<file path="src/rtl/sop_logic_array.sv">
`default_nettype none
// ============================================================================
// Module      : sop_logic_array
// Description : CH-channel three-input logic array. Every input bit is
//               debounced, the channel function is runtime-selectable, the
//               outputs are registered, and rising edges of each primary
//               output are tallied in saturating counters with a select mux.
// Revision    : 1.0 - initial release
// ============================================================================
module sop_logic_array #(
    parameter int CH            = 4,
    parameter int STABLE_CYCLES = 3,
    parameter int CNT_W         = 8,
    localparam int c_sel_w      = (CH > 1) ? $clog2(CH) : 1
) (
    input  logic               clk,
    input  logic               rst,
    input  logic               en,
    input  logic [CH-1:0]      a,
    input  logic [CH-1:0]      b,
    input  logic [CH-1:0]      c,
    input  logic [1:0]         mode,
    output logic [CH-1:0]      x,
    output logic [CH-1:0]      y,
    input  logic               cnt_clr,
    input  logic [c_sel_w-1:0] cnt_sel,
    output logic [CNT_W-1:0]   cnt_out,
    output logic               cnt_sat
);

    // Filters are laid out as {C bits, B bits, A bits}, CH bits per group.
    localparam int               c_nf      = 3 * CH;
    localparam int               c_kw      = $clog2(STABLE_CYCLES + 1);
    localparam logic [c_kw-1:0]  c_k_last  = c_kw'(STABLE_CYCLES - 1);
    localparam logic [CNT_W-1:0] c_cnt_max = '1;

    logic [c_nf-1:0]            s_q, s_d;
    logic [c_nf-1:0]            f_q, f_d;
    logic [c_nf-1:0][c_kw-1:0]  k_q, k_d;
    logic [1:0]                 mode_q, mode_d;
    logic [CH-1:0]              x_q, x_d;
    logic [CH-1:0]              y_q, y_d;
    logic                       primed_q, primed_d;
    logic [CH-1:0][CNT_W-1:0]   cnt_q, cnt_d;

    logic [CH-1:0]              fa, fb, fc;
    logic [CH-1:0]              next_x;

    assign fa = f_q[CH-1:0];
    assign fb = f_q[2*CH-1:CH];
    assign fc = f_q[3*CH-1:2*CH];
    assign x  = x_q;
    assign y  = y_q;

    // Input sampling and per-bit debounce: f follows s only after s has
    // disagreed with f for STABLE_CYCLES consecutive enabled cycles.
    always_comb begin
        s_d    = s_q;
        f_d    = f_q;
        k_d    = k_q;
        mode_d = mode_q;
        if (en) begin
            s_d    = {c, b, a};
            mode_d = mode;
            for (int i = 0; i < c_nf; i++) begin
                if (s_q[i] == f_q[i]) begin
                    k_d[i] = '0;
                end else if (k_q[i] == c_k_last) begin
                    f_d[i] = s_q[i];
                    k_d[i] = '0;
                end else begin
                    k_d[i] = k_q[i] + 1'b1;
                end
            end
        end
    end

    // Channel function selected by the registered mode.
    always_comb begin
        next_x = '0;
        case (mode_q)
            2'd0:    next_x = (fa & fb) | ~fc;
            2'd1:    next_x = (fa | fb) & ~fc;
            2'd2:    next_x = fa ^ fb ^ fc;
            default: next_x = ~((fa & fb) | fc);
        endcase
    end

    // Output registers and saturating rising-edge counters; clear wins over
    // a coincident edge and works even while disabled.
    always_comb begin
        x_d      = x_q;
        y_d      = y_q;
        primed_d = primed_q;
        cnt_d    = cnt_q;
        if (en) begin
            x_d      = next_x;
            y_d      = ~fc;
            primed_d = 1'b1;
        end
        for (int i = 0; i < CH; i++) begin
            if (cnt_clr) begin
                cnt_d[i] = '0;
            end else if (en && primed_q && next_x[i] && !x_q[i] &&
                         (cnt_q[i] != c_cnt_max)) begin
                cnt_d[i] = cnt_q[i] + 1'b1;
            end
        end
    end

    // State register with synchronous reset taking priority over everything.
    always_ff @(posedge clk) begin
        if (rst) begin
            s_q      <= '0;
            f_q      <= '0;
            k_q      <= '0;
            mode_q   <= '0;
            x_q      <= '0;
            y_q      <= '0;
            primed_q <= 1'b0;
            cnt_q    <= '0;
        end else begin
            s_q      <= s_d;
            f_q      <= f_d;
            k_q      <= k_d;
            mode_q   <= mode_d;
            x_q      <= x_d;
            y_q      <= y_d;
            primed_q <= primed_d;
            cnt_q    <= cnt_d;
        end
    end

    // Counter readout; an out-of-range select reads as zero.
    always_comb begin
        cnt_out = '0;
        cnt_sat = 1'b0;
        for (int i = 0; i < CH; i++) begin
            if (cnt_sel == c_sel_w'(i)) begin
                cnt_out = cnt_q[i];
                cnt_sat = (cnt_q[i] == c_cnt_max);
            end
        end
    end

endmodule
`default_nettype wire

</file>
<file path="config.mk">
export PLATFORM = ihp-sg13g2
export DESIGN_NAME = sop_logic_array
export DESIGN_NICKNAME = d
export VERILOG_FILES = /design/src/rtl/sop_logic_array.sv
export SDC_FILE = /design/constraint.sdc
export NUM_CORES = 1
export LEC_CHECK = 0
export ABC_AREA = 0
export BUFFER_PORTS_ARGS = -buffer_cell sg13g2_buf_2
export CAP_MARGIN = 30
export CORE_UTILIZATION = 50
export DETAILED_ROUTE_END_ITERATION = 7
export PLACE_DENSITY = 0.72
export SYNTH_ARGS = -nofsm -noshare
export SYNTH_HDL_FRONTEND = slang
export SYNTH_SLANG_ARGS = --single-unit
</file>
<file path="constraint.sdc">
create_clock -name clk -period 1.3 [get_ports clk]
set_clock_uncertainty 0.15 [all_clocks]
set_input_delay 0.26 -clock clk [delete_from_list [all_inputs] [get_ports clk]]
set_output_delay 0.26 -clock clk [all_outputs]
set_load 0.01 [all_outputs]
</file>
==> metrics.md, run 1 <==
| Metric | Value |
|---|---|
| Via count | 4669 |
| Type of the tightest min-delay check | in -> reg |
| ANT cells | 0 |
| Number of tap cells added at floorplan | 0 |
| Tmin final | 1.61 ns |
| Most Used Layer, Global Route | Metal2 |
| Share of layout cells above drive strength 1 | 0.181 |
| Outcome | finished, violations left |
| Vert. Die Dim | 172 µm |
| Via count normalized by instance count | 5.66 |
| Area overhead of the layout relative to synthesis | 30.2% |
| Sum of internal, switching and leakage power | 6.06 mW |
| Area taken by flip-flops and latches | 4480 µm² |
| Post-route DRC | 0 |
| GRT overflow | 0 |
| Critical R2R Launch | mode_q[1] |
| Static leakage power | 443 nW |
| Inserted Clock Buffers | 17 |
| Count of yosys warnings during synthesis | 1 |
| Die footprint | 29700 µm² |
| Cell count after placement | 750 |
| Arrival time of data at the critical path endpoint | 1.20 ns |
| Non-filler instance count after layout | 825 |
| Global-route wire length before repair | 29.1 mm |
| Maximum clock frequency | 0.621 GHz |
| Number of top-level pins | 37 |
| Antenna violations before repair | 0 |
| CTS tree | built |
| Maximum number of pins on one net before global-route repair | 17 |
| Kind of launch point of the worst setup path | flip-flop |
| Total count of hold-check failures in the final report | 0 |
| Clock H-tree levels | 4 |
| Metal3 Resource Use GR | 0.117 |
| Final slew viol count | 0 |
| Pin slew with the least headroom to its limit | 0.234 ns |
| RePlAce Congestion | 0.487 |
| Power density relative to cell area | 492 nW/µm² |
| Capturing element type of the critical path | output port |
| Startpoint of the lowest-slack hold path | cnt_clr |
| Width of the chip | 172 µm |
| Portion of the post-synthesis area used by sequential elements | 0.472 |
| Multi-input combinational cell area | 4490 µm² |
| Max Root-Sink Buffers | 2 |
| Max-cap viol count | 0 |
| Flop and latch count out of synthesis | 91 |
| Final setup viols | 35 |
| Vias in the first global route | 4685 |
| Part of the cycle the worst path needs | 1.24 |
| Failing checks | fanout limit, setup timing |
| Overall routed net length | 18.1 mm |
| Instance count of the mapped netlist | 568 |
| Endpoint required time on the critical path | 0.89 ns |
| Final worst setup slack | -0.310 ns |
| Count of different cell masters after synthesis | 34 |
| Maximum fanout along the worst path | 2 |
| Clock-pin slew of the registers on the worst-case setup and hold paths | 0.04 ns |
| Drt initial violations | 200 |
| Critical Path Source | cnt_q[27] |
| Peak supply drop | 15200 µV |
| Number of antenna-violating nets in the routed design | 0 |
| Number of placement rows | 35 |
| Most used flip-flop cell after synthesis | sg13g2_dfrbpq_1 |
| Clk sink count | 91 |
| Clock network latency to the later pin of the worst-skew pair | 0.34 ns |
| Root cell of the clock tree | sg13g2_buf_4 |
| Filler cell count in the final layout | 858 |
| Global-route Metal4 utilization | 0.00428 |
| Hpwl dp | 13.2 mm |
| Synthesized area divided by synthesized cell count | 16.6 µm² |
| Setup_tns | -2.30 ns |
| Worst-case headroom to the max-slew limit | 0.907 |
| Number of nets in the layout | 842 |
| Tot GR Track Use | 0.0846 |
| Number of max-fanout violations in the final report | 1 |
| Metal2 demand-to-capacity share in global routing | 0.231 |
| First-pass iteration count of the detailed router | 5 |
| Count of buffers from port buffering | 36 |
| Routed wirelength normalized by instance count | 22.0 µm |
| Unrepaired setup endpoints after global routing | yes |
| Critical Setup Path Class | reg -> out |
| Initial standard-cell utilization of the core | 0.522 |
| Combined area of all synthesized cells | 9450 µm² |
| Core Area | 18100 µm² |
logic make-up after synthesis:
group / share of synthesized area
xor+xnor: 0.0184
other cells: 0.000768
compound gates: 0.105
buf+inv: 0.0595
mux: 0.0824
simple gates: 0.262
flops: 0.472
routing by layer:
metal   vias up  wire, µm
Metal1     2474         -
Metal2     2052     10200
Metal3      143      6820
Metal4        0      1040
Metal5        -         0
cells in the final DEF, fill, tap and decap left out, drive strengths merged:
| master | n |
|---|---|
| nand2 | 28 |
| buf | 193 |
| tiehi | 91 |
| o21ai | 16 |
| dfrbpq | 91 |
| and4 | 6 |
| mux4 | 9 |
| mux2 | 24 |
| nor2 | 44 |
| xor2 | 3 |
| nor2b | 20 |
| nand4 | 16 |
| nand3 | 33 |
| dlygate4sd3 | 15 |
| or3 | 6 |
| and3 | 3 |
| a21oi | 65 |
| xnor2 | 9 |
| or2 | 9 |
| a21o | 8 |
| nor4 | 5 |
| a221oi | 9 |
| inv | 30 |
| and2 | 13 |
| nor3 | 8 |
| nand2b | 45 |
| nand3b | 26 |
area by class of cell:
cell class              count  area share
inverters                  25      0.0111
flip-flops and latches     91       0.364
multi-input cells         405       0.365
tie cells                  91      0.0537
repair buffers            191       0.172
clock inverters             5     0.00221
clock buffers              17      0.0319
flip-flops by register name, indices dropped and copies added (netlist names):
name,cells
k_q,24
f_q,12
x,4
cnt_q,32
mode_q,2
s_q,12
primed_q,1
y,4
Yosys cell counts, drive strengths merged (9+ instances only):
cell type / number / area [µm²]
a21oi: 65 / 611
a221oi: 9 / 131
and2: 13 / 118
buf: 46 / 426
dfrbpq: 91 / 4460
inv: 25 / 136
mux2: 24 / 435
mux4: 9 / 343
nand2: 28 / 207
nand2b: 45 / 414
nand3: 33 / 299
nand3b: 26 / 330
nand4: 16 / 174
nor2: 44 / 334
nor2b: 20 / 181
o21ai: 16 / 145
or2: 9 / 81.6
xnor2: 9 / 131
path summary, 6_finish.rpt:
path,cells past startpoint,slack [ns],endpoint
worst min register to register,2,0.17,primed_q
worst min-delay path,3,0.09,cnt_q[7]
worst max register to register,7,-0.14,cnt_q[29]
worst max-delay path,5,-0.31,cnt_sat
power by group:
part,switching [mW],internal [mW]
clock network,0.730,0.940
registers,0.0294,3.85
logic,0.233,0.274
total,0.992,5.06
per-stage QoR:
step	area (µm²)	hold WS, ns	utilization	setup WS, ns
floorplan	10100	0.130	-	0.00564
global placement	11000	0.146	0.608	-0.0491
detailed placement	11000	0.154	0.608	-0.0652
CTS	12000	0.0850	0.664	-0.268
global route	12300	0.0872	0.680	-0.379
finish	12300	0.0926	0.680	-0.310
what timing repair did:
item                                    in CTS  in global routing
gates cloned                                 0                  0
setup buffers                               25                 25
pin swaps                                   38                 28
endpoints found under the setup margin      28                 44
hold buffers                                15                  0
gates resized for setup                     39                 39
hold endpoints to repair                    16                  0
critical path, stage by stage, from the launching register on:
cell and delay (ns):
sg13g2_dfrbpq_1 0.20, sg13g2_and4_1 0.18, sg13g2_nand4_1 0.17, sg13g2_inv_1 0.06
sg13g2_mux4_1 0.16, sg13g2_buf_2 0.09
(Power assumes the default switching activity.)
==> run 2, diff against run 1 <==
--- a/config.mk
+++ b/config.mk
@@ -6,11 +6,12 @@
 export NUM_CORES = 1
 export LEC_CHECK = 0
 export ABC_AREA = 0
+export ABC_CLOCK_PERIOD_IN_PS = 1300
 export BUFFER_PORTS_ARGS = -buffer_cell sg13g2_buf_2
-export CAP_MARGIN = 30
-export CORE_UTILIZATION = 50
+export CAP_MARGIN = 40
+export CORE_UTILIZATION = 55
 export DETAILED_ROUTE_END_ITERATION = 7
-export PLACE_DENSITY = 0.72
+export PLACE_DENSITY = 0.79
 export SYNTH_ARGS = -nofsm -noshare
 export SYNTH_HDL_FRONTEND = slang
 export SYNTH_SLANG_ARGS = --single-unit
==> metrics.md, run 2 (synthesis results as in run 1) <==
| Metric | Value |
|---|---|
| Number of max-fanout violations in the final report | 1 |
| Routed length on Metal3 | 6.78 mm |
| Inserted Clock Buffers | 17 |
| Initial standard-cell utilization of the core | 0.563 |
| Post-route DRC | 0 |
| Overall routed net length | 18.1 mm |
| Routed wirelength normalized by instance count | 22.0 µm |
| Core Area | 16800 µm² |
| Pin slew with the least headroom to its limit | 0.254 ns |
| CTS tree | built |
| Tot GR Track Use | 0.0896 |
| Arrival time of data at the critical path endpoint | 1.21 ns |
| Share of layout cells above drive strength 1 | 0.169 |
| Die footprint | 27600 µm² |
| Global-route wire length before repair | 29.4 mm |
| ANT cells | 0 |
| Root cell of the clock tree | sg13g2_buf_4 |
| RePlAce Congestion | 0.520 |
| Worst-case headroom to the max-slew limit | 0.899 |
| Maximum fanout along the worst path | 2 |
| WL Metal4 | 1.14 mm |
| Final worst setup slack | -0.318 ns |
| Commonest non-fill, non-tap cells in the layout | sg13g2_tiehi (91), sg13g2_buf_1 (87), sg13g2_dfrbpq_1 (81), sg13g2_buf_2 (65), sg13g2_a21oi_1 (55) |
| CP bufs+invs | 1 |
| Largest registers | cnt_q (32), k_q (24) |
| Part of the cycle the worst path needs | 1.24 |
| GRT overflow | 0 |
| Delay of the slowest critical-path stage | 0.22 ns |
| Clock network latency to the later pin of the worst-skew pair | 0.34 ns |
| Max reg flops | 32 |
| Number of placement rows | 34 |
| Critical-path top delay cell | sg13g2_mux4_1 |
| Antenna violations before repair | 0 |
| Type of the tightest min-delay check | in -> reg |
| Width of the chip | 166 µm |
| Power density relative to cell area | 507 nW/µm² |
| Kind of cell adding the most delay to the critical path | simple AND/OR/NAND/NOR gates |
| Hpwl dp | 13.3 mm |
| Unrepaired setup endpoints after global routing | yes |
| Design Area, Final | 12100 µm² |
| Number of antenna-violating nets in the routed design | 0 |
| Drt initial violations | 293 |
| Critical Setup Path Class | reg -> out |
| Kind of launch point of the worst setup path | flip-flop |
| Count of buffers from port buffering | 36 |
| Endpoint required time on the critical path | 0.89 ns |
| Number of nets in the layout | 831 |
| First-pass iteration count of the detailed router | 5 |
| Final setup viols | 39 |
| Commonest non-fill, non-tap cell in the layout | sg13g2_tiehi |
| Number of top-level pins | 37 |
| Peak supply drop | 6140 µV |
| Max-cap viol count | 0 |
| Failing checks | fanout limit, setup timing |
| Placed Area | 10900 µm² |
| Via count normalized by instance count | 5.77 |
| Via count | 4754 |
| Post-route worst hold slack | 0.0693 ns |
| Total count of hold-check failures in the final report | 0 |
| Area overhead of the layout relative to synthesis | 28.5% |
| Maximum clock frequency | 0.618 GHz |
| Static leakage power | 367 nW |
| Clock H-tree levels | 4 |
| Final slew viol count | 0 |
| Vert. Die Dim | 166 µm |
| Capturing element type of the critical path | output port |
| Vias in the first global route | 4695 |
| Sum of internal, switching and leakage power | 6.15 mW |
| Largest register by flop count | cnt_q |
| Max Root-Sink Buffers | 2 |
| Slack of the worst reg-to-reg path | -0.13 ns |
| Critical path, cell by cell | nand4_1, nor4_2, mux4_1, buf_2 |
| Clk sink count | 91 |
| Tmin final | 1.62 ns |
| Wire length on Metal2 | 10.2 mm |
| Number of tap cells added at floorplan | 0 |
| Clock-pin slew of the registers on the worst-case setup and hold paths | 0.04 ns |
| Outcome | finished, violations left |
| Maximum number of pins on one net before global-route repair | 17 |
## run 2: layer usage
| metal | vias up | part of all wire | global-route usage |
|---|---|---|---|
| Metal5 | - | 0.0014 | 0 |
| Metal4 | 6 | 0.063 | 0.00164 |
| Metal3 | 194 | 0.37 | 0.116 |
| Metal2 | 2090 | 0.56 | 0.259 |
| Metal1 | 2464 | - | - |
## run 2: what timing repair did
action | CTS | global route
hold buffers | 15 | 0
setup buffers | 22 | 18
setup endpoints to repair | 38 | 45
pin swaps | 37 | 30
gates resized for setup | 33 | 37
hold endpoints to repair | 15 | 0
## run 2: tightest hold or removal path: cells and delay by family
| family | cells | cell delay [ns] |
|---|---|---|
| buffers and inverters | 2 | 0.23 |
| AO/OA/AOI/OAI | 1 | 0.04 |
## run 2: path summary, 6_finish.rpt
check	cells past startpoint	end	from
worst min register to register	2	primed_q	primed_q
worst max register to register	8	cnt_q[25]	mode_q[1]
worst max-delay path	4	cnt_sat	cnt_q[16]
worst min-delay path	3	s_q[10]	rst
## run 2: stage by stage
stage                     cells  setup WS (ns)  utilization  setup TNS [ns]
after CTS                   817         -0.301        0.711           -1.80
after global placement      749        -0.0528        0.648          -0.168
after floorplan             658        0.00564            -               0
final                       824         -0.318        0.724           -1.80
after global routing        824         -0.379        0.724           -5.01
after detailed placement    749        -0.0748        0.648          -0.619
## run 2: area by class of cell
type                            count  area [µm²]
Fill cell                         747        4640
Multi-Input combinational cell    405        4480
Sequential cell                    91        4480
Timing Repair Buffer              180        1900
Tie cell                           91         660
Clock buffer                       27         464
Inverter                           25         136
Clock inverter                      5        27.2
## run 2: power by group
| group | switching (mW) | total (mW) | internal, mW |
|---|---|---|---|
| Clock | 0.751 | 1.78 | 1.03 |
| Sequential | 0.0306 | 3.88 | 3.85 |
| Combinational | 0.231 | 0.492 | 0.261 |
| Total | 1.01 | 6.15 | 5.14 |
==> run 3, diff against run 2 <==
--- a/config.mk
+++ b/config.mk
@@ -12,6 +12,8 @@
 export CORE_UTILIZATION = 55
 export DETAILED_ROUTE_END_ITERATION = 7
 export PLACE_DENSITY = 0.79
+export SETUP_SLACK_MARGIN = 0.3
+export SLEW_MARGIN = 20
 export SYNTH_ARGS = -nofsm -noshare
 export SYNTH_HDL_FRONTEND = slang
 export SYNTH_SLANG_ARGS = --single-unit
==> metrics.md, run 3 (synthesis results as in run 1) <==
| Metric | Value |
|---|---|
| Outcome | finished, violations left |
| Failing checks | fanout limit, setup timing |
| GRT overflow | 0 |
| Tmin final | 1.59 ns |
| Tot GR Track Use | 0.0895 |
| Clock H-tree levels | 4 |
| WL Metal4 | 1.07 mm |
| Number of max-fanout violations in the final report | 1 |
| Wire length on Metal2 | 10.2 mm |
| Cell count after placement | 749 |
| Die footprint | 27600 µm² |
| Internal power of the cells | 5.15 mW |
| Worst-case headroom to the max-slew limit | 0.894 |
| Pre-CTS worst setup slack | -0.111 ns |
| Arrival time of data at the critical path endpoint | 1.18 ns |
| Non-filler instance count after layout | 834 |
| Number of tap cells added at floorplan | 0 |
| Max-cap viol count | 0 |
| Post-route DRC | 0 |
| Static leakage power | 363 nW |
| Initial standard-cell utilization of the core | 0.563 |
| Largest registers | cnt_q (32), k_q (24) |
| Overall routed net length | 18.1 mm |
| Largest register by flop count | cnt_q |
| Part of the cycle the worst path needs | 1.22 |
| Share of total power in sequential cells | 0.630 |
| Final worst setup slack | -0.289 ns |
| Critical Setup Path Class | reg -> out |
| Vert. Die Dim | 166 µm |
| Maximum number of pins on one net before global-route repair | 17 |
| Clk sink count | 91 |
| Hpwl dp | 13.0 mm |
| Share of total power in the clock network | 0.287 |
| Final slew viol count | 0 |
| Design Area, Final | 12500 µm² |
| Fraction of power consumed by combinational cells | 0.083 |
| Root cell of the clock tree | sg13g2_buf_4 |
| Delay of the slowest critical-path stage | 0.22 ns |
| Clock-pin slew of the registers on the worst-case setup and hold paths | 0.04 ns |
| Commonest non-fill, non-tap cells in the layout | sg13g2_buf_1 (91), sg13g2_tiehi (91), sg13g2_buf_2 (65), sg13g2_dfrbpq_1 (60), sg13g2_a21oi_1 (51) |
| Switching power summed over all nets | 1.02 mW |
| Power density relative to cell area | 495 nW/µm² |
| Final setup viols | 35 |
| Drt initial violations | 371 |
| Peak supply drop | 9840 µV |
| Max reg flops | 32 |
| Setup_tns | -1.87 ns |
| Post-route worst hold slack | 0.0799 ns |
| Via count | 4805 |
| Multi-input combinational cell area | 4570 µm² |
| Core Area | 16800 µm² |
| Critical path, cell by cell | nand4_1, nor4_2, mux4_1, buf_2 |
| Kind of launch point of the worst setup path | flip-flop |
| Vias in the first global route | 4692 |
| Number of antenna-violating nets in the routed design | 0 |
| Inserted Clock Buffers | 17 |
| Pin slew with the least headroom to its limit | 0.266 ns |
| Type of the tightest min-delay check | in -> reg |
| Via count normalized by instance count | 5.76 |
| Number of nets in the layout | 842 |
| Share of layout cells above drive strength 1 | 0.221 |
| Routed wirelength normalized by instance count | 21.7 µm |
| Unrepaired setup endpoints after global routing | yes |
| Maximum clock frequency | 0.629 GHz |
| Total count of hold-check failures in the final report | 0 |
| Clock network latency to the later pin of the worst-skew pair | 0.34 ns |
| Count of buffers from port buffering | 36 |
| CTS tree | built |
| ANT cells | 0 |
| Area taken by flip-flops and latches | 4510 µm² |
| Placed Area | 10900 µm² |
| Critical-path top delay cell | sg13g2_mux4_1 |
| Width of the chip | 166 µm |
| Switching part of the total power | 0.165 |
| Max Root-Sink Buffers | 2 |
| Filler cell count in the final layout | 693 |
| First-pass iteration count of the detailed router | 5 |
| Global-route wire length before repair | 29.2 mm |
| Capturing element type of the critical path | output port |
| Routed length on Metal3 | 6.82 mm |
| Number of placement rows | 34 |
| Number of top-level pins | 37 |
| Endpoint required time on the critical path | 0.89 ns |
| Maximum fanout along the worst path | 2 |
| Area overhead of the layout relative to synthesis | 32.0% |
| Antenna violations before repair | 0 |
| RePlAce Congestion | 0.501 |
run 3: cell types whose count changed in the layout (fill, tap and decap cells not counted), moves of 4 or more:
cell	delta
sg13g2_dfrbpq_2	+21
sg13g2_buf_1	+4
sg13g2_nor2_2	+8
sg13g2_nor2_1	-8
sg13g2_a21oi_2	+4
sg13g2_buf_8	+9
sg13g2_dfrbpq_1	-21
sg13g2_a21oi_1	-4
run 3: what timing repair did:
item,4_1_cts,5_1_grt
hold buffers,14,0
setup endpoints to repair,61,77
pin swaps,21,16
setup buffers,28,12
endpoints found under the hold margin,14,0
resized for setup,63,52
run 3: cell type report:
cell class	instances	area share
inverter	25	0.0109
multi-input combinational	405	0.367
clock inverter	5	0.00218
timing repair buffer	191	0.169
clock buffer	26	0.0367
tie	91	0.0530
sequential	91	0.362
run 3: through the flow:
step,total power [mW],utilization
after floorplan,4.21,-
after global placement,4.29,0.649
after detailed placement,4.31,0.649
after CTS,6.18,0.722
after global routing,6.37,0.743
final,6.17,0.743
run 3: worst max-delay path, delay by kind of cell, from the launching register on:
| family | cells | cell delay [ns] |
|---|---|---|
| buffers and inverters | 1 | 0.09 |
| DFF | 1 | 0.19 |
| and+or+nand+nor | 2 | 0.33 |
| muxes | 1 | 0.22 |
run 3: layer usage:
layer / part of all wire / vias to the layer above / GRT usage
Metal1: - / 2481 / -
Metal2: 0.56 / 2111 / 0.254
Metal3: 0.38 / 211 / 0.117
Metal4: 0.059 / 2 / 0.00378
Metal5: 0.00044 / - / 0
run 3: power by group through the flow:
stage | registers, mW | clock network, mW | logic, mW
6_report | 3.89 | 1.77 | 0.511
2_1_floorplan | 3.92 | 0 | 0.295
5_1_grt | 3.89 | 1.92 | 0.556
4_1_cts | 3.88 | 1.82 | 0.477
3_5_place_dp | 3.92 | 0 | 0.384
3_3_place_gp | 3.92 | 0 | 0.371
run 3: worst paths after layout:
check | startpoint | to | slack [ns] | cells past startpoint
worst max-delay path | cnt_q[18] | cnt_sat | -0.29 | 4
worst min-delay path | cnt_clr | cnt_q[3] | 0.08 | 3
worst min register to register | primed_q | primed_q | 0.16 | 2
worst max register to register | mode_q[1] | cnt_q[22] | -0.08 | 6
